### src/rtl/run_ctrl.sv
// run_ctrl: run/step/halt sequencer producing a divided processor clock
// enable, a held processor reset, a saturating pulse counter and a limit.
//
// Ports:
//   CLOCK_50   in   sole clock, all state on its rising edge
//   RESET_N    in   asynchronous active-low reset
//   run_req    in   start/resume request (level)
//   step_req   in   single-step request (level)
//   clr_req    in   clear: restart reset hold, zero counters
//   hlt        in   processor halt indication
//   cpu_ce     out  registered clock enable, one cycle wide
//   cpu_rst_n  out  registered processor reset, active-low
//   state      out  HOLD=0 IDLE=1 RUN=2 STEP=3 HALT=4
//   cycle_cnt  out  issued cpu_ce pulses, saturating
//   limit_hit  out  sticky, MAX_CYCLES pulses issued
//
// Build option: define RUN_CTRL_STEP_EN to enable single-step support.
// Without it step_req is ignored and STEP is never entered.

module run_ctrl #(
    parameter int unsigned DIV         = 4,
    parameter int unsigned CNT_W       = 32,
    parameter int unsigned MAX_CYCLES  = 0,
    parameter int unsigned HOLD_CYCLES = 8
) (
    input  logic             CLOCK_50,
    input  logic             RESET_N,
    input  logic             run_req,
    input  logic             step_req,
    input  logic             clr_req,
    input  logic             hlt,
    output logic             cpu_ce,
    output logic             cpu_rst_n,
    output logic [2:0]       state,
    output logic [CNT_W-1:0] cycle_cnt,
    output logic             limit_hit
);

    localparam logic [2:0] S_HOLD = 3'd0;
    localparam logic [2:0] S_IDLE = 3'd1;
    localparam logic [2:0] S_RUN  = 3'd2;
    localparam logic [2:0] S_STEP = 3'd3;
    localparam logic [2:0] S_HALT = 3'd4;

    localparam int DW = (DIV > 1) ? $clog2(DIV) : 1;
    localparam int HW = (HOLD_CYCLES > 1) ? $clog2(HOLD_CYCLES) : 1;

    localparam logic [DW-1:0]    DIV_LAST  = DW'(DIV - 1);
    localparam logic [HW-1:0]    HOLD_LAST = HW'(HOLD_CYCLES - 1);
    localparam logic [CNT_W-1:0] CNT_SAT   = '1;
    localparam logic [63:0]      LIMIT     = 64'(MAX_CYCLES);

    logic [DW-1:0]    div_q;
    logic [HW-1:0]    hold_q;

    logic [2:0]       state_d;
    logic [DW-1:0]    div_d;
    logic [HW-1:0]    hold_d;
    logic             ce_d;
    logic [CNT_W-1:0] cnt_d;
    logic             limit_d;

    logic             step_go;
    logic             tick;
    logic [CNT_W-1:0] cnt_inc;
    logic             at_limit;

`ifdef RUN_CTRL_STEP_EN
    assign step_go = step_req;
`else
    wire unused_step = step_req;
    assign step_go = 1'b0;
`endif

    // Divider boundary: a pulse issued on this edge is visible next cycle.
    assign tick = (div_q == DIV_LAST);

    // Saturating increment; the counter never wraps.
    assign cnt_inc = (cycle_cnt == CNT_SAT) ? cycle_cnt
                                            : cycle_cnt + CNT_W'(1);

    // The pulse that makes the count equal the limit is still issued.
    assign at_limit = (MAX_CYCLES != 0) && (64'(cnt_inc) == LIMIT);

    always_comb begin
        state_d = state;
        div_d   = div_q;
        hold_d  = hold_q;
        ce_d    = 1'b0;
        cnt_d   = cycle_cnt;
        limit_d = limit_hit;

        unique case (state)
            S_HOLD: begin
                if (hold_q == HOLD_LAST) begin
                    state_d = S_IDLE;
                    hold_d  = '0;
                end else begin
                    hold_d = hold_q + HW'(1);
                end
            end

            S_IDLE: begin
                if (run_req) begin
                    state_d = S_RUN;
                    div_d   = '0;
                end else if (step_go) begin
                    state_d = S_STEP;
                    div_d   = '0;
                end
            end

            S_RUN: begin
                // Halt suppresses a pulse falling due on the same edge.
                if (hlt) begin
                    state_d = S_HALT;
                end else if (tick) begin
                    ce_d  = 1'b1;
                    cnt_d = cnt_inc;
                    div_d = '0;
                    if (at_limit) begin
                        limit_d = 1'b1;
                        state_d = S_HALT;
                    end
                end else begin
                    div_d = div_q + DW'(1);
                end
            end

`ifdef RUN_CTRL_STEP_EN
            S_STEP: begin
                if (tick) begin
                    ce_d    = 1'b1;
                    cnt_d   = cnt_inc;
                    div_d   = '0;
                    state_d = S_IDLE;
                    if (at_limit) begin
                        limit_d = 1'b1;
                        state_d = S_HALT;
                    end
                end else begin
                    div_d = div_q + DW'(1);
                end
            end
`endif

            S_HALT: begin
                if (!limit_hit) begin
                    if (run_req) begin
                        state_d = S_RUN;
                        div_d   = '0;
                    end else if (step_go) begin
                        state_d = S_STEP;
                        div_d   = '0;
                    end
                end
            end

            default: begin
                state_d = S_HOLD;
                hold_d  = '0;
                div_d   = '0;
            end
        endcase

        // Clear overrides everything, including a pulse due this edge.
        if (clr_req) begin
            state_d = S_HOLD;
            hold_d  = '0;
            div_d   = '0;
            ce_d    = 1'b0;
            cnt_d   = '0;
            limit_d = 1'b0;
        end
    end

    always_ff @(posedge CLOCK_50 or negedge RESET_N) begin
        if (!RESET_N) begin
            state     <= S_HOLD;
            div_q     <= '0;
            hold_q    <= '0;
            cpu_ce    <= 1'b0;
            cpu_rst_n <= 1'b0;
            cycle_cnt <= '0;
            limit_hit <= 1'b0;
        end else begin
            state     <= state_d;
            div_q     <= div_d;
            hold_q    <= hold_d;
            cpu_ce    <= ce_d;
            cpu_rst_n <= (state_d != S_HOLD);
            cycle_cnt <= cnt_d;
            limit_hit <= limit_d;
        end
    end

endmodule

### config.mk
export PLATFORM = ihp-sg13g2
export DESIGN_NAME = run_ctrl
export DESIGN_NICKNAME = d
export VERILOG_FILES = /design/src/rtl/run_ctrl.sv
export SDC_FILE = /design/constraint.sdc
export NUM_CORES = 1
export LEC_CHECK = 0
export ABC_AREA = 1
export BUFFER_PORTS_ARGS = -buffer_cell sg13g2_buf_2
export CAP_MARGIN = 25
export CORE_MARGIN = 20
export CORE_UTILIZATION = 40
export CTS_CLUSTER_DIAMETER = 120
export DETAILED_ROUTE_END_ITERATION = 16
export HOLD_SLACK_MARGIN = 0.06
export PLACE_DENSITY = 0.59
export SYNTH_ARGS = -nofsm -noshare
export SYNTH_HDL_FRONTEND = slang
export SYNTH_SLANG_ARGS = --single-unit
### constraint.sdc
create_clock -name CLOCK_50 -period 2.5 [get_ports CLOCK_50]
set_input_delay 0.375 -clock CLOCK_50 [delete_from_list [all_inputs] [get_ports CLOCK_50]]
set_output_delay 0.375 -clock CLOCK_50 [all_outputs]
set_load 0.02 [all_outputs]
* After elaboration in Yosys (flattened, before gate mapping)
Index checks and enable logic that the tools add are counted.
Operators by class: add/sub/neg operators 3, equality and inequality tests 12, mux-type cells 25, reduce and logical (&&, ||, !) cells 7
Operators with widths (number):
- $mux 32 | 5
- $add 32x1->32 const B | 1
- $eq 32x32->1 const B | 1
- $mux 3 | 7
- $pmux 3 s4 | 1
- $mux 2 | 5
- $pmux 2 s4 | 1
- $eq 3x3->1 const B | 2
- $ne 2x2->1 const B | 3
- $ne 3x3->1 const B | 2
- $pmux 3 s2 | 1
- $mux 1 | 5
- $reduce_and 4->1 | 1
- $reduce_bool 2->1 | 2
- $add 3x1->3 const B | 1
- $eq 3x1->1 const B | 1
- $eq 3x2->1 const B | 1
- $logic_not 3->1 | 1
- $reduce_and 3->1 | 1
- $reduce_bool 3->1 | 1
- $reduce_or 3->1 | 1
- $add 2x1->2 const B | 1
- $eq 2x2->1 const B | 1
- $ne 2x1->1 const B | 1
Storage, ports and cells: bits in registers 43, bits of input ports 6, output and inout bits 38, word-level logic and storage cells 54

* Depth between registers and ports, before layout
depth in word-level cells 6, gate-level depth with buffers 17, mapped depth without buffers 17

* Least setup slack after synthesis
No wires, ideal clock.
path kind register to register, from reg cycle_cnt[0], to reg cycle_cnt[0], library setup time 0.117 ns, arrival time 2.368 ns, required time 2.383 ns, slack 0.015 ns, stages on the path, launching flop included 18, path buffers 1, period minus slack after synthesis 2.485 ns, cells stage by stage dfrbpq_1 nand3_1 nor3_2 nand4_1 nor3_2 nand4_1 nor3_2 nand4_1 nor3_2 nand4_1 nor3_2 nand3_1 nor2b_2 nand3_1 nand2_2 buf_8 nand2_1 nand2_1
Between the ends: word-level cells in the longest chain between the ends 6, elaborated cells between the ends (all ways) 9, classes of those cells 1 x add/sub; 2 x eq/ne; 5 x mux; 1 x reduce/logical
Ends and longest elaborated chain:
- from (decl) | RTL line 35 | output logic [CNT_W-1:0] cycle_cnt,
- from (signal assigned) | RTL line 192 | cycle_cnt <= cnt_d;
- $add 32x1->32 | RTL line 80 | : cycle_cnt + CNT_W'(1);
- $mux 32 | RTL line 79 | assign cnt_inc = (cycle_cnt == CNT_SAT) ? cycle_cnt
- $mux 32 | RTL line 117 | end else if (tick) begin
- $mux 32 | RTL line 115 | if (hlt) begin
- $mux 32 | RTL line 93 | unique case (state)
- $mux 32 | RTL line 167 | if (clr_req) begin
Several ways; a longest one is shown, not always the timed one. The select of a mux whose other input is x is not followed. A chain may end at the register's enable or synchronous reset.

* Worst setup path in the final report
from reg cycle_cnt[0], to reg cycle_cnt[12]
The elaborated chain is that of the path after synthesis.

==> flow_metrics.py <==
metrics = {
    "cells_and_area": {
        "area_delta_synth_final_pct": 22.51,
        "n_antenna_cell": 0,
        "design_area_sq_um": 5264,
        "mostFrequentLayoutCells": "nand2_1, inv_1, nand2_2",
        "fin_util": 0.5190,
        "drive_gt1_frac": 0.2857,
        "final_common_cell": "nand2_1",
        "fill_cells": 628,
        "nets": 415,
    },
    "drt": {
        "dr.pass1.iters": 4,
        "drc_errors": 0,
        "wirelength_um": 7865,
        "vias_per_cell": 5.208,
        "vias": 2151,
        "ant_nets": 0,
        "wire_per_inst_um": 19.04,
        "first_iter_violations": 87,
    },
    "synthesis": {
        "yosysUniqueCellTypes": 21,
        "synth_area_leader_cell": "dfrbpq_1",
        "synth_compound_area_frac": 0.02828,
        "synthTopCellsByArea": "dfrbpq_1, nand2_1, nor2_1, nor3_1, inv_1",
        "synth_comb_area_leader": "simple AND/OR/NAND/NOR gates",
        "avgSynthCellArea_sq_um": 13.18,
        "yosysTopAreaCellShare": 0.4789,
        "yosys.area_share.simple": 0.4041,
        "synth_nets": 332,
        "syn_area_sq_um": 4296,
        "yosys_warnings": 1,
        "ys_seq_elements": 42,
        "synthMuxAreaShare": 0,
        "synth_cells": 326,
        "yosysSeqAreaShare": 0.4789,
        "synth_xor_area_frac": 0,
    },
    "critical_path": {
        "cp_data_required_time_ns": 2.61,
        "crit_cells": 17,
        "cp_data_arrival_time_ns": 2.56,
        "path_buf_inv": 1,
        "reg2regPathDepth": 17,
        "cp_common_cell": "nor3_2",
        "cpPeakStageDelay_ns": 0.19,
        "path_max_fanout": 8,
        "crit_chain": "nand3_1, nor3_2, nand4_1, nor3_2, nand4_1, nor3_2, nand4_1, nor3_2, nand4_1, nor3_2, nand3_1, nor2b_2, nand3_1, nand2_2, buf_8, nand2_2, nand2_2",
        "crit_type": "flop to flop",
        "cp-start-kind": "flop",
        "cpMaxStageDelayCell": "dfrbpq_2",
        "setup.worst_path.end_class": "flop",
        "critical_path.top_delay_family": "simple AND/OR/NAND/NOR gates",
    },
    "placed_design": {
        "dpl-instance-area_sq_um": 4743,
        "port-buffer-count": 41,
        "gp_congestion": 0.4853,
        "hpwlAfterDp_um": 5932,
    },
    "floorplanning": {
        "die_y_um": 143.6,
        "start_util": 0.4236,
        "std_cell_rows": 26,
        "die_w_um": 143.6,
        "nWellTaps": 0,
        "num_io_pins": 44,
        "core-area_sq_um": 10140,
        "dieArea_sq_um": 20630,
    },
    "clocking": {
        "cts_tree": "built",
        "ctsRootBufferMaster": "buf_4",
        "htreeDepth": 3,
        "cts_buffers": 9,
        "path_clk_slew_ns": 0.05,
        "numClockSinks": 42,
        "worstSkewPairLatency_ns": 0.23,
        "holdBufCountCts": 0,
        "ctsLongestPathBuffers": 2,
    },
    "timing": {
        "rsz0062_at_grt": "yes",
        "worst_slew_pin_slew_ns": 0.2423,
        "period_share": 0.9796,
        "skew_ns": 0.005792,
        "max_clock_freq_ghz": 0.4083,
        "setup_viol": 0,
        "finalHoldViolations": 0,
        "slew_viol_final": 0,
        "post-route-min-period_ns": 2.449,
        "timing.hold.ws_ns": 0.3100,
        "setup_tns_ns": 0,
        "drv_fanout": 0,
        "maxSlewHeadroom": 0.9034,
    },
    "grt": {
        "grt_pass1_wl_um": 12310,
        "antenna_found_initial": 0,
        "grt_pass1_vias": 2132,
        "overflow": 0,
        "grt_max_degree": 9,
        "track_usage": 0.05333,
    },
    "flow_run": {
        "cap_violations": 0,
    },
    "hold_path": {
        "holdCritPathClass": "flop to flop",
        "holdPathStages": 2,
    },
    "pwr": {
        "leakagePower_nw": 322.2,
        "power.density_nw_per_um2": 256.1,
        "power.total_w": 0.001348,
        "vdd_ir_drop_max_mv": 4.262,
    },
    "status": {
        "outcome": "completed",
    },
}
state kept, by name, indices dropped and copies added (netlist names):
name and count:
cycle_cnt 32, hold_q 3, state 3, div_q 2, cpu_ce 1, cpu_rst_n 1
what timing repair did:
action                                  4_1_cts  5_1_grt
setup buffers                                 1       13
gates resized for setup                       0       63
pin swaps                                     0       39
endpoints found under the setup margin       15       32
through the flow:
stage          setup WS [ns]  instances
6_report             0.05094        413
5_1_grt              -0.1758        413
4_1_cts             0.005446        400
3_5_place_dp        -0.01101        384
3_3_place_gp         0.06037        384
2_1_floorplan        0.01468        326
worst register-to-register path, delay by kind of cell (launching register included):
| family | cells | stage delay (ns) |
|---|---|---|
| simple gates | 16 | 2.01 |
| flops | 1 | 0.19 |
| buf+inv | 1 | 0.12 |
path summary, 6_finish.rpt:
kind | slack [ns] | startpoint | end
worst max-delay path | 0.05 | cycle_cnt[0] | cycle_cnt[12]
worst min-delay path | 0.31 | hold_q[1] | hold_q[1]
worst max register to register | 0.05 | cycle_cnt[0] | cycle_cnt[12]
worst min register to register | 0.31 | hold_q[1] | hold_q[1]
max in group asynchronous | 1.62 | RESET_N | cycle_cnt[10]
min in group asynchronous | 0.35 | RESET_N | div_q[1]
cell usage after synthesis, drive strengths merged:
cell type / instances
nand2: 116
nor2: 46
inv: 43
dfrbpq: 42
nor3: 35
buf: 11
nand3: 7
o21ai: 6
a21oi: 5
nand4: 5
and3: 3
nor2b: 3
a22oi: 2
nand3b: 1
tielo: 1
kinds of logic (layout without fill, tap and decap cells):
logic type,count (synthesis),in the layout
AO/OA/AOI/OAI,13,13
buffers and inverters,54,141
flip-flops,42,42
other,1,1
AND/OR/NAND/NOR,216,216
per-layer routing:
layer / up-vias / GRT usage / wire length [um]
Metal5: - / 0 / 0
Metal4: 0 / 0 / 73
Metal3: 18 / 0.09129 / 3531
Metal2: 925 / 0.1257 / 4260
Metal1: 1208 / - / -
power breakdown:
part	switching [W]	total, W	internal, W
clock	0.000161	0.000301	0.000140
sequential	0.00000851	0.000953	0.000944
combinational	0.0000606	0.0000942	0.0000336
total	0.000230	0.00135	0.00112
final cells by class:
cell class / count / area [sq um] / area share
repair buffers: 83 / 754.8 / 0.1434
flip-flops and latches: 42 / 2061 / 0.3916
clock inverters: 6 / 32.66 / 0.006205
inverters: 43 / 234.1 / 0.04447
multi-input cells: 229 / 2043 / 0.3881
tie cells: 1 / 7.258 / 0.001379
clock buffers: 9 / 130.6 / 0.02482
No activity file was read; power rests on OpenSTA's default activity.
